## src/rtl/matrix_pkg.sv

```systemverilog
// Shared types and constants for the 5x7 LED matrix scan controller.
package matrix_pkg;

    localparam int         N_ROWS  = 5;
    localparam int         N_COLS  = 7;
    localparam int         MSG_W   = 16;
    localparam logic [6:0] COL_OFF = 7'h7F;

    typedef enum logic [1:0] {
        MODE_STATIC = 2'b00,
        MODE_LEFT   = 2'b01,
        MODE_RIGHT  = 2'b10,
        MODE_BLINK  = 2'b11
    } mode_t;

    typedef enum logic {
        ST_BLANK = 1'b0,
        ST_DRIVE = 1'b1
    } state_t;

    // Active-low one-hot column drive for column index col.
    function automatic logic [6:0] col_drive(input logic [2:0] col);
        col_drive = COL_OFF & ~(7'b0000001 << col);
    endfunction

endpackage

```

## src/rtl/matrix_tick_gen.sv

```systemverilog
// Slot prescaler and column counter for the matrix scan.
// slot_start is high during the last cycle of a slot: the new slot
// (prescaler 0, next column) begins at the following clock edge.
// frame_tick is a registered pulse in the cycle col has just wrapped 6->0.
module matrix_tick_gen
    import matrix_pkg::*;
#(
    parameter int SCAN_DIV = 50000,
    localparam int PW      = $clog2(SCAN_DIV)
) (
    input  logic          clk,
    input  logic          rst,
    output logic [PW-1:0] prescaler,
    output logic          slot_start,
    output logic [2:0]    col,
    output logic          frame_tick
);

    localparam logic [PW-1:0] P_LAST   = PW'(SCAN_DIV - 1);
    localparam logic [2:0]    COL_LAST = 3'(N_COLS - 1);

    assign slot_start = (prescaler == P_LAST);

    // Advance the prescaler; on wrap step the column and flag the frame wrap.
    always_ff @(posedge clk) begin
        if (rst) begin
            prescaler  <= '0;
            col        <= 3'd0;
            frame_tick <= 1'b0;
        end else if (slot_start) begin
            prescaler <= '0;
            if (col == COL_LAST) begin
                col        <= 3'd0;
                frame_tick <= 1'b1;
            end else begin
                col        <= col + 3'd1;
                frame_tick <= 1'b0;
            end
        end else begin
            prescaler  <= prescaler + PW'(1);
            frame_tick <= 1'b0;
        end
    end

endmodule

```

## src/rtl/matrix_scan_controller.sv

```systemverilog
// Column-multiplexed scan of a 5x7 LED matrix from a 16-bit-wide message,
// with static / scroll-left / scroll-right / blink modes picked by ch1:ch0.
// Optional half-brightness input 'dim' is compiled in with SCAN_DIM_EN.
module matrix_scan_controller
    import matrix_pkg::*;
#(
    parameter int SCAN_DIV      = 50000,
    parameter int BLANK_CYC     = 64,
    parameter int SCROLL_FRAMES = 120
) (
    input  logic        clk,
    input  logic        rst,
    input  logic        ch1,
    input  logic        ch0,
`ifdef SCAN_DIM_EN
    input  logic        dim,
`endif
    input  logic [79:0] msg_rows,
    output logic [6:0]  acender_coluna,
    output logic [4:0]  saida_linha,
    output logic        frame_tick,
    output logic [3:0]  offset
);

    localparam int            PW        = $clog2(SCAN_DIV);
    localparam int            CW        = $clog2(SCROLL_FRAMES + 1);
    localparam logic [PW-1:0] BLANK_END = PW'(BLANK_CYC);
    localparam logic [CW-1:0] CNT_LAST  = CW'(SCROLL_FRAMES - 1);
`ifdef SCAN_DIM_EN
    localparam logic [PW-1:0] DIM_END   = PW'(BLANK_CYC + (SCAN_DIV - BLANK_CYC) / 2);
`endif

    logic [PW-1:0] prescaler;
    logic [PW-1:0] p_next;
    logic          slot_start;
    logic [2:0]    col;
    logic          blank_next;
    state_t        state;
    mode_t         mode;
    logic [1:0]    sync1;
    logic [1:0]    sync2;
    logic [CW-1:0] frame_cnt;
    logic          blink_on;
    logic          step;
    logic [3:0]    msg_idx;
    logic [4:0]    row_bits;
    logic          visible;

    matrix_tick_gen #(
        .SCAN_DIV (SCAN_DIV)
    ) u_tick (
        .clk        (clk),
        .rst        (rst),
        .prescaler  (prescaler),
        .slot_start (slot_start),
        .col        (col),
        .frame_tick (frame_tick)
    );

    // Prescaler value that the next cycle will carry.
    assign p_next = slot_start ? '0 : prescaler + PW'(1);

`ifdef SCAN_DIM_EN
    logic dim_r;
    logic dim_next;

    assign dim_next = slot_start ? dim : dim_r;

    // Hold the dim request for the whole slot, sampled as the slot begins.
    always_ff @(posedge clk) begin
        if (rst) begin
            dim_r <= 1'b0;
        end else if (slot_start) begin
            dim_r <= dim;
        end else begin
            dim_r <= dim_r;
        end
    end
`endif

    // Blank/drive decision for the prescaler value of the next cycle.
    always_comb begin
        blank_next = (p_next < BLANK_END);
`ifdef SCAN_DIM_EN
        if (dim_next && (p_next >= DIM_END)) begin
            blank_next = 1'b1;
        end else begin
            blank_next = blank_next;
        end
`endif
    end

    // Message bit index shown in the current column: window offset plus column, mod 16.
    assign msg_idx = offset + {1'b0, col};

    // Pick one message bit per row for the current column.
    always_comb begin
        row_bits = 5'b00000;
        for (int r = 0; r < N_ROWS; r++) begin
            row_bits[r] = msg_rows[r*MSG_W + int'(msg_idx)];
        end
    end

    // Blink OFF phase makes DRIVE look exactly like BLANK.
    assign visible = (state == ST_DRIVE) && !((mode == MODE_BLINK) && !blink_on);

    // Scan FSM together with the registered pin drive.
    always_ff @(posedge clk) begin
        if (rst) begin
            state          <= ST_BLANK;
            acender_coluna <= COL_OFF;
            saida_linha    <= 5'b00000;
        end else begin
            case (state)
                ST_BLANK: state <= blank_next ? ST_BLANK : ST_DRIVE;
                ST_DRIVE: state <= blank_next ? ST_BLANK : ST_DRIVE;
                default:  state <= ST_BLANK;
            endcase
            if (visible) begin
                acender_coluna <= col_drive(col);
                saida_linha    <= row_bits;
            end else begin
                acender_coluna <= COL_OFF;
                saida_linha    <= 5'b00000;
            end
        end
    end

    // Two-flop synchronizer for the asynchronous mode switches.
    always_ff @(posedge clk) begin
        if (rst) begin
            sync1 <= 2'b00;
            sync2 <= 2'b00;
        end else begin
            sync1 <= {ch1, ch0};
            sync2 <= sync1;
        end
    end

    assign step = (frame_cnt == CNT_LAST);

    // Frame-boundary bookkeeping: scroll step / blink toggle under the old mode,
    // then a pending mode change restarts the counter with blink forced ON.
    always_ff @(posedge clk) begin
        if (rst) begin
            mode      <= MODE_STATIC;
            frame_cnt <= '0;
            blink_on  <= 1'b1;
            offset    <= 4'd0;
        end else if (frame_tick) begin
            if (step) begin
                case (mode)
                    MODE_LEFT:  offset <= offset + 4'd1;
                    MODE_RIGHT: offset <= offset - 4'd1;
                    default:    offset <= offset;
                endcase
            end else begin
                offset <= offset;
            end
            if (sync2 != mode) begin
                mode      <= mode_t'(sync2);
                frame_cnt <= '0;
                blink_on  <= 1'b1;
            end else begin
                mode      <= mode;
                frame_cnt <= step ? '0 : frame_cnt + CW'(1);
                blink_on  <= (step && (mode == MODE_BLINK)) ? ~blink_on : blink_on;
            end
        end else begin
            mode      <= mode;
            frame_cnt <= frame_cnt;
            blink_on  <= blink_on;
            offset    <= offset;
        end
    end

endmodule

```

## config.mk

```make
export PLATFORM = asap7
export DESIGN_NAME = matrix_scan_controller
export DESIGN_NICKNAME = d
export VERILOG_FILES = /design/src/rtl/matrix_pkg.sv /design/src/rtl/matrix_tick_gen.sv /design/src/rtl/matrix_scan_controller.sv
export SDC_FILE = /design/constraint.sdc
export NUM_CORES = 1
export LEC_CHECK = 0
export BUFFER_PORTS_ARGS = -buffer_cell BUFx2_ASAP7_75t_R
export CORE_MARGIN = 1.5
export CORE_UTILIZATION = 28
export CORNER = TC
export DETAILED_ROUTE_END_ITERATION = 12
export GPL_TIMING_DRIVEN = 0
export HOLD_SLACK_MARGIN = 15.0
export PLACE_DENSITY = 0.57
export SLEW_MARGIN = 25
export SYNTH_ARGS = -nofsm -noshare
export SYNTH_HDL_FRONTEND = slang
export SYNTH_SLANG_ARGS = --single-unit
```

## constraint.sdc

```tcl
# times in ps, capacitances in fF
create_clock -name clk -period 720 [get_ports clk]
set_input_delay 108 -clock clk [delete_from_list [all_inputs] [get_ports clk]]
set_output_delay 108 -clock clk [all_outputs]
set_load 5 [all_outputs]
```

==> results_tabular.tex, run 1 <==
\begin{tabular}{lr}
\hline
Metric & Value \\
\hline
\multicolumn{2}{l}{\textbf{Layout}} \\
Area growth, synth to finish & 23.6\% \\
Layout Cells excl Fill & 585 \\
Fraction of layout cells with a size suffix above 1 & 49.7\% \\
Post-route design area & 56.9 um\^{}2 \\
Diode insertion count for antenna repair & 0 \\
Total number of nets in the final design & 577 \\
\multicolumn{2}{l}{\textbf{STA}} \\
Worst-Margin Slew & 80.7 ps \\
RSZ-0062 raised after global routing & false \\
Crit path time final & 407 ps \\
Final Max Tran Viols & 0 \\
Final hold violation count & 0 \\
Worst setup skew after layout & 4.80 ps \\
Final sum of negative setup slack & 0 ps \\
Post-route worst hold slack & 49.4 ps \\
Peak Freq & 2460 MHz \\
Final period utilization & 56.6\% \\
Relative max-transition margin & 74.8\% \\
Count of final setup violators & 0 \\
\multicolumn{2}{l}{\textbf{Clock tree}} \\
Buffers from clock root to sink, at most & 2 \\
Number of buffers inserted to repair setup after CTS & 0 \\
Number of buffers inserted for hold repair after clock tree synthesis & 0 \\
Maximum level of the CTS H-tree & 2 \\
Clock buffers created by TritonCTS & 5 \\
Post-CTS clock slew at the launch and capture registers of the worst setup and hold paths & 29 ps \\
Clock tree root buffer cell & BUFx4\_ASAP7\_75t\_R \\
TritonCTS clock tree & done \\
TritonCTS Sinks & 51 \\
Resized cells post-CTS & 0 \\
Clock latency at the later pin of the worst-skew pair & 59 ps \\
\multicolumn{2}{l}{\textbf{Power and ir drop}} \\
Ratio of total power to cell area & 2660 nW/um\^{}2 \\
Proportion of power drawn by the clock network & 31.8\% \\
Internal power of the cells & 0.000118 W \\
Switching part of the total & 22.0\% \\
Sequential fraction of design power & 55.9\% \\
VDD IR-drop max & 0.000882 V \\
Sw power & 0.0000333 W \\
Leak pwr & 53.9 nW \\
Combinational power share & 12.3\% \\
\multicolumn{2}{l}{\textbf{Drt}} \\
Violation count after the first detailed-routing iteration & 77 \\
Via density per instance & 6.28 \\
Total vias in the final route & 3671 \\
Number of remaining DRC errors & 0 \\
Residual antenna-violating net count after detailed routing & 0 \\
1st-pass router iterations & 4 \\
Overall routed net length & 1110 um \\
Mean routed wirelength per cell & 1.90 um \\
\multicolumn{2}{l}{\textbf{Worst setup path}} \\
Crit path launch & u\_tick.col[0] \\
Reg2Reg Launch Point & u\_tick.col[0] \\
Worst setup path endpoint & saida\_linha[2] \\
Critical Path End Type & register \\
R2r setup slk & 313 ps \\
Length in cells of the worst reg-to-reg path & 9 \\
Start-to-end type of the worst setup path & reg2reg \\
Reg2reg end & saida\_linha[2] \\
Worst Path Max Fanout & 10 \\
Startpoint Class & register \\
Worst Path Arrival & 463 ps \\
Data required time of the critical path & 776 ps \\
\multicolumn{2}{l}{\textbf{Placement}} \\
Total cell area at the placement stage & 56.0 um\^{}2 \\
Count of placed standard cells including taps & 577 \\
DP Wirelength & 912 um \\
RePlAce Congestion & 0.538 \\
\# port buffers & 99 \\
\multicolumn{2}{l}{\textbf{Yosys}} \\
Seq/Total Area, Yosys & 32.3\% \\
Primary FF master, synth & DFFHQNx1\_ASAP7\_75t\_R \\
Area fraction of the dominant cell type after synthesis & 32.3\% \\
Cell types with the highest counts after synthesis & AND2x2\_ASAP7\_75t\_R (55), DFFHQNx1\_ASAP7\_75t\_R (51), AO21x1\_ASAP7\_75t\_R (40), INVx1\_ASAP7\_75t\_R (36), OR3x1\_ASAP7\_75t\_R (30) \\
Number of distinct library cells after synthesis & 28 \\
Post-synth top area cell & DFFHQNx1\_ASAP7\_75t\_R \\
Share of flip-flops with an asynchronous set or reset after synthesis & 0\% \\
Syn. warnings & 1 \\
Mapped Avg Cell Area & 0.120 um\^{}2 \\
Netlist area before placement & 46.1 um\^{}2 \\
Cell count after synthesis & 384 \\
Most frequent cell after synthesis & AND2x2\_ASAP7\_75t\_R \\
Net count after synthesis & 471 \\
Largest cells by area after synthesis & DFFHQNx1\_ASAP7\_75t\_R (32\%), AND2x2\_ASAP7\_75t\_R (10\%), AO21x1\_ASAP7\_75t\_R (7.6\%) \\
Number of register bits inferred by synthesis & 51 \\
\multicolumn{2}{l}{\textbf{Status}} \\
Run status & completed \\
\multicolumn{2}{l}{\textbf{Global route}} \\
Total GRT Usage & 5.14\% \\
Global-route congestion overflow total & 0 \\
Vias in the first global route & 3524 \\
Maximum number of pins on one net before global-route repair & 16 \\
First-pass GRT wire length & 1680 um \\
\multicolumn{2}{l}{\textbf{Floorplanning}} \\
Effective utilization at floorplan & 28.4\% \\
Ports & 101 \\
DIE AREA & 250 um\^{}2 \\
Overall die width & 15.8 um \\
Row cnt & 47 \\
Height of the die & 15.8 um \\
Core Region & 162 um\^{}2 \\
\multicolumn{2}{l}{\textbf{Hold path}} \\
Worst Hold Class & reg2reg \\
\multicolumn{2}{l}{\textbf{Run}} \\
Number of maximum-capacitance constraint violations & 0 \\
\hline
\end{tabular}
-- how the worst min path moves through the flow --
stage             start  cells after the start  endpoint
6_report       sync1[1]                      1  sync2[1]
4_1_cts        sync1[1]                      1  sync2[1]
3_3_place_gp   sync1[1]                      1  sync2[1]
5_1_grt        sync1[0]                      1  sync2[0]
3_5_place_dp   sync1[1]                      1  sync2[1]
2_1_floorplan  sync1[0]                      1  sync2[0]
-- through the flow --
stage | setup slack (ps) | util (%) | total power, W
finish | 313 | 35.0 | 0.000151
global route | 290 | 35.0 | 0.000155
CTS | 309 | 35.0 | 0.000152
detailed placement | 313 | 34.5 | 0.000107
global placement | 317 | 34.5 | 0.000107
floorplan | 346 | - | 0.0000983
-- layout make-up --
| cell class | instances | area (um^2) |
|---|---|---|
| buffer | 21 | 1.59 |
| clock buffer | 7 | 0.831 |
| clock inverter | 1 | 0.0729 |
| fill | 839 | 105 |
| inverter | 36 | 1.57 |
| multi-input combinational | 276 | 28.0 |
| sequential | 51 | 14.9 |
| tap | 94 | 2.74 |
| timing repair buffer | 99 | 7.22 |
-- metal layers --
| layer | wire length [um] | vias up | share of wire, % | global-route usage, % |
|---|---|---|---|---|
| M5 | 118 | 0 | 11 | 2.82 |
| M1 | - | 1505 | - | - |
| M2 | 431 | 1906 | 39 | 11.4 |
| M4 | 78 | 84 | 7.0 | 1.24 |
| M3 | 481 | 176 | 43 | 9.72 |
| M7 | 0 | - | 0 | 0 |
| M6 | 0 | 0 | 0 | 0 |
-- worst max-delay path, cell delays in order, from the launching register on --
cell                  delay [ps]
DFFHQNx1_ASAP7_75t_R          71
BUFx2_ASAP7_75t_R             42
OR2x2_ASAP7_75t_R             31
FAx1_ASAP7_75t_R              20
INVx1_ASAP7_75t_R             18
FAx1_ASAP7_75t_R              57
INVx1_ASAP7_75t_R             44
OA211x2_ASAP7_75t_R           55
OR3x1_ASAP7_75t_R             30
OA211x2_ASAP7_75t_R           35
-- flip-flops by register name, summed over array words and instances, names as in the netlist, 2 cells and up --
signal,flops
acender_coluna,7
frame_cnt,7
mode,2
offset,4
saida_linha,5
sync1,2
sync2,2
u_tick.col,3
u_tick.prescaler,16
-- logic make-up after synthesis --
family          count (synthesis)  share of synthesized area (%)
simple gates                  166                           32.6
compound gates                 86                           19.6
buf+inv                        57                           6.87
flops                          51                           32.3
xor+xnor                       21                           7.34
fa+ha+maj                       3                           1.33
-- cells in the final DEF (no fill, tap or decap) --
cell type / Yosys / layout
BUFx2_ASAP7_75t_R: 17 / 116
AND2x2_ASAP7_75t_R: 55 / 55
DFFHQNx1_ASAP7_75t_R: 51 / 51
AO21x1_ASAP7_75t_R: 40 / 40
INVx1_ASAP7_75t_R: 36 / 36
OR3x1_ASAP7_75t_R: 30 / 30
OA211x2_ASAP7_75t_R: 25 / 25
NAND2x1_ASAP7_75t_R: 23 / 23
NOR2x1_ASAP7_75t_R: 17 / 17
XNOR2x2_ASAP7_75t_R: 15 / 15
AND3x1_ASAP7_75t_R: 13 / 13
OR2x2_ASAP7_75t_R: 9 / 9
OR4x1_ASAP7_75t_R: 9 / 9
AOI21x1_ASAP7_75t_R: 5 / 5
OAI21x1_ASAP7_75t_R: 5 / 5
XOR2x2_ASAP7_75t_R: 5 / 5
BUFx4_ASAP7_75t_R: 0 / 5
BUFx3_ASAP7_75t_R: 4 / 4
OA22x2_ASAP7_75t_R: 4 / 4
AND5x1_ASAP7_75t_R: 3 / 3
OR5x1_ASAP7_75t_R: 3 / 3
OA21x2_ASAP7_75t_R: 3 / 3
FAx1_ASAP7_75t_R: 3 / 3
NOR3x1_ASAP7_75t_R: 2 / 2
AO32x1_ASAP7_75t_R: 2 / 2
AND4x1_ASAP7_75t_R: 2 / 2
XNOR2x1_ASAP7_75t_R: 1 / 1
AOI211x1_ASAP7_75t_R: 1 / 1
AO221x1_ASAP7_75t_R: 1 / 1
INVx3_ASAP7_75t_R: 0 / 1
BUFx4f_ASAP7_75t_R: 0 / 1
BUFx10_ASAP7_75t_R: 0 / 1
-- power groups by stage --
stage,Combinational [W],Sequential (W),Clock (W)
after floorplan,0.0000100,0.0000883,0
after global placement,0.0000185,0.0000883,0
after detailed placement,0.0000186,0.0000883,0
after CTS,0.0000187,0.0000847,0.0000489
after global routing,0.0000194,0.0000847,0.0000509
final,0.0000186,0.0000847,0.0000482
Power figures use the tool's default switching activity.
==> run 2: changes to the inputs <==
--- a/config.mk
+++ b/config.mk
@@ -12,7 +12,7 @@
 export DETAILED_ROUTE_END_ITERATION = 12
 export GPL_TIMING_DRIVEN = 0
 export HOLD_SLACK_MARGIN = 15.0
-export PLACE_DENSITY = 0.57
+export PLACE_DENSITY = 0.58
 export SLEW_MARGIN = 25
 export SYNTH_ARGS = -nofsm -noshare
 export SYNTH_HDL_FRONTEND = slang
==> constraint.sdc (replaced) <==
# times in ps, capacitances in fF
create_clock -name clk -period 335 [get_ports clk]
set_input_delay 50.25 -clock clk [delete_from_list [all_inputs] [get_ports clk]]
set_output_delay 50.25 -clock clk [all_outputs]
set_load 5 [all_outputs]
==> results_tabular.tex, run 2 (synthesized netlist as in run 1, its figures left out) <==
\begin{tabular}{lr}
\hline
Metric & Value \\
\hline
\multicolumn{2}{l}{\textbf{Status}} \\
Run status & finished, violations left (was completed) \\
Failing checks & negative setup slack \\
\multicolumn{2}{l}{\textbf{Drt}} \\
Total vias in the final route & 3724 (was 3671) \\
Violation count after the first detailed-routing iteration & 71 (was 77) \\
Residual antenna-violating net count after detailed routing & 0 (unchanged) \\
1st-pass router iterations & 3 (was 4) \\
Overall routed net length & 1100 um (was 1110 um) \\
Via density per instance & 6.24 (was 6.28) \\
Number of remaining DRC errors & 0 (unchanged) \\
Mean routed wirelength per cell & 1.85 um (was 1.90 um) \\
\multicolumn{2}{l}{\textbf{Floorplanning}} \\
Ports & 101 (unchanged) \\
Row cnt & 47 (unchanged) \\
Effective utilization at floorplan & 28.4\% (unchanged) \\
Core Region & 162 um\^{}2 (unchanged) \\
Overall die width & 15.8 um (unchanged) \\
Height of the die & 15.8 um (unchanged) \\
DIE AREA & 250 um\^{}2 (unchanged) \\
\multicolumn{2}{l}{\textbf{Layout}} \\
Area growth, synth to finish & 26.1\% (was 23.6\%) \\
Most flop-heavy register & u\_tick.prescaler (unchanged) \\
Area occupied by multi-input gates & 28.0 um\^{}2 (unchanged) \\
Fraction of layout cells with a size suffix above 1 & 50.9\% (was 49.7\%) \\
Highest-count cells in the layout ignoring fill and taps & BUFx2\_ASAP7\_75t\_R (115), AND2x2\_ASAP7\_75t\_R (55), DFFHQNx1\_ASAP7\_75t\_R (51) (was BUFx2\_ASAP7\_75t\_R (116), AND2x2\_ASAP7\_75t\_R (55), DFFHQNx1\_ASAP7\_75t\_R (51)) \\
Final-layout fill cell count & 810 (was 839) \\
Flip-flop count of the largest register after layout & 16 (unchanged) \\
Post-route design area & 58.1 um\^{}2 (was 56.9 um\^{}2) \\
Most common library cell in the layout ignoring fill and taps & BUFx2\_ASAP7\_75t\_R (unchanged) \\
FF+latch area & 14.9 um\^{}2 (unchanged) \\
Total number of nets in the final design & 589 (was 577) \\
Core occupancy in the finished layout & 35.8\% (was 35.0\%) \\
Diode insertion count for antenna repair & 0 (unchanged) \\
Largest registers in the final layout & u\_tick.prescaler (16), acender\_coluna (7), frame\_cnt (7) (unchanged) \\
\multicolumn{2}{l}{\textbf{Clock tree}} \\
Buffers from clock root to sink, at most & 2 (unchanged) \\
TritonCTS clock tree & done (unchanged) \\
Clock buffers created by TritonCTS & 5 (unchanged) \\
Post-CTS clock slew at the launch and capture registers of the worst setup and hold paths & 30 ps (was 29 ps) \\
Maximum level of the CTS H-tree & 2 (unchanged) \\
Clock latency at the later pin of the worst-skew pair & 59 ps (about the same) \\
Clock tree root buffer cell & BUFx4\_ASAP7\_75t\_R (unchanged) \\
TritonCTS Sinks & 51 (unchanged) \\
\multicolumn{2}{l}{\textbf{Power and ir drop}} \\
Leak pwr & 56.5 nW (was 53.9 nW) \\
Proportion of power drawn by the clock network & 31.4\% (was 31.8\%) \\
Internal power of the cells & 0.000252 W (was 0.000118 W) \\
Ratio of total power to cell area & 5640 nW/um\^{}2 (was 2660 nW/um\^{}2) \\
Sw power & 0.0000750 W (was 0.0000333 W) \\
VDD IR-drop max & 0.00219 V (was 0.000882 V) \\
Sequential fraction of design power & 55.5\% (was 55.9\%) \\
Combinational power share & 13.1\% (was 12.3\%) \\
Switching part of the total & 22.9\% (was 22.0\%) \\
\multicolumn{2}{l}{\textbf{STA}} \\
Post-route worst hold slack & 18.1 ps (was 49.4 ps) \\
Final sum of negative setup slack & -53.6 ps (was 0 ps) \\
Final period utilization & 104\% (was 56.6\%) \\
Relative max-transition margin & 75.3\% (was 74.8\%) \\
Post-layout worst setup margin & -14.2 ps (was 313 ps) \\
Count of final setup violators & 4 (was 0) \\
RSZ-0062 raised after global routing & true (was false) \\
Final Max Tran Viols & 0 (unchanged) \\
Worst-Margin Slew & 79.2 ps (was 80.7 ps) \\
Final hold violation count & 0 (unchanged) \\
Crit path time final & 349 ps (was 407 ps) \\
Peak Freq & 2860 MHz (was 2460 MHz) \\
Worst setup skew after layout & 4.04 ps (was 4.80 ps) \\
\multicolumn{2}{l}{\textbf{Worst setup path}} \\
Startpoint Class & register (unchanged) \\
Max stage delay on crit path & 64 ps (was 71 ps) \\
Worst Path Arrival & 399 ps (was 463 ps) \\
Start-to-end type of the worst setup path & reg2reg (unchanged) \\
Cells traversed along the worst timing path & BUFx6f > OR2x2 > FAx1 > INVx1 > FAx1 > INVx1 > BUFx3 > AO21x1 > OA22x2 > OA211x2 (was BUFx2 > OR2x2 > FAx1 > INVx1 > FAx1 > INVx1 > OA211x2 > OR3x1 > OA211x2) \\
Reg2reg end & saida\_linha[3] (was saida\_linha[2]) \\
Worst Path Max Fanout & 6 (was 10) \\
CP max stage cell & FAx1\_ASAP7\_75t\_R (was DFFHQNx1\_ASAP7\_75t\_R) \\
Crit path launch & offset[0] (was u\_tick.col[0]) \\
Worst setup path endpoint & saida\_linha[3] (was saida\_linha[2]) \\
Critical Path End Type & register (unchanged) \\
Length in cells of the worst reg-to-reg path & 10 (was 9) \\
Reg2Reg Launch Point & offset[0] (was u\_tick.col[0]) \\
R2r setup slk & -14 ps (was 313 ps) \\
Data required time of the critical path & 385 ps (was 776 ps) \\
\multicolumn{2}{l}{\textbf{Global route}} \\
Total GRT Usage & 5.18\% (was 5.14\%) \\
Maximum number of pins on one net before global-route repair & 17 (was 16) \\
First-pass GRT wire length & 1700 um (was 1680 um) \\
Global-route congestion overflow total & 0 (unchanged) \\
Vias in the first global route & 3593 (was 3524) \\
\multicolumn{2}{l}{\textbf{Placement}} \\
DP Wirelength & 896 um (was 912 um) \\
\# port buffers & 99 (unchanged) \\
Total cell area at the placement stage & 56.0 um\^{}2 (about the same) \\
RePlAce Congestion & 0.538 (about the same) \\
\multicolumn{2}{l}{\textbf{Hold path}} \\
Worst Hold Class & in2reg (was reg2reg) \\
Hold path cells & 2 (was 1) \\
\multicolumn{2}{l}{\textbf{Run}} \\
Number of maximum-capacitance constraint violations & 0 (unchanged) \\
\hline
\end{tabular}
-- run 2: worst min path at each step --
stage,from,end,slack [ps]
final,rst,u_tick.prescaler[8],18
after global routing,rst,u_tick.prescaler[8],17
after CTS,rst,u_tick.prescaler[9],17
after detailed placement,sync1[1],sync2[1],50
after global placement,sync1[1],sync2[1],50
after floorplan,sync1[0],sync2[0],49
-- run 2: power groups by stage --
stage / clock [W] / combinational [W] / sequential (W)
3_3_place_gp: 0 / 0.0000398 / 0.000190
6_report: 0.000103 / 0.0000429 / 0.000182
5_1_grt: 0.000110 / 0.0000447 / 0.000182
2_1_floorplan: 0 / 0.0000215 / 0.000190
4_1_cts: 0.000105 / 0.0000407 / 0.000182
3_5_place_dp: 0 / 0.0000400 / 0.000190
-- run 2: metrics by stage --
stage	cells	worst slack, ps	power (W)
after floorplan	384	-31.5	0.000211
after global placement	577	-62.0	0.000230
after detailed placement	577	-62.4	0.000230
after CTS	591	-16.6	0.000328
after global routing	597	-34.2	0.000336
final	597	-14.2	0.000327
-- run 2: routing by layer --
metal | wire length (um) | GRT usage, % | vias to the layer above
M6 | 0 | 0 | 0
M7 | 0 | 0 | -
M1 | - | - | 1530
M4 | 109 | 1.79 | 74
M5 | 100 | 2.36 | 0
M3 | 480 | 9.68 | 187
M2 | 412 | 11.5 | 1933
-- run 2: critical path, delay by kind of cell, from the launching register on --
kind / cells / cell delay, ps
buf+inv: 4 / 106
fa+ha+maj: 2 / 85
compound gates: 3 / 65
flops: 1 / 57
simple gates: 1 / 25
-- run 2: layout make-up --
cell class                 count  share of cell area (%)
buffer                        20                    2.76
clock inverter                 2                   0.301
inverter                      36                    2.71
tap                           94                    4.72
clock buffer                   6                    1.23
timing repair buffer         112                    14.4
sequential                    51                    25.6
multi-input combinational    276                    48.2
-- run 2: repair_timing --
action                                  in CTS  in global routing
endpoints found under the hold margin        2                  0
pin swaps                                   10                  4
hold buffers                                 2                  0
setup buffers                                4                  7
resized for setup                            2                  1
endpoints found under the setup margin       5                  6
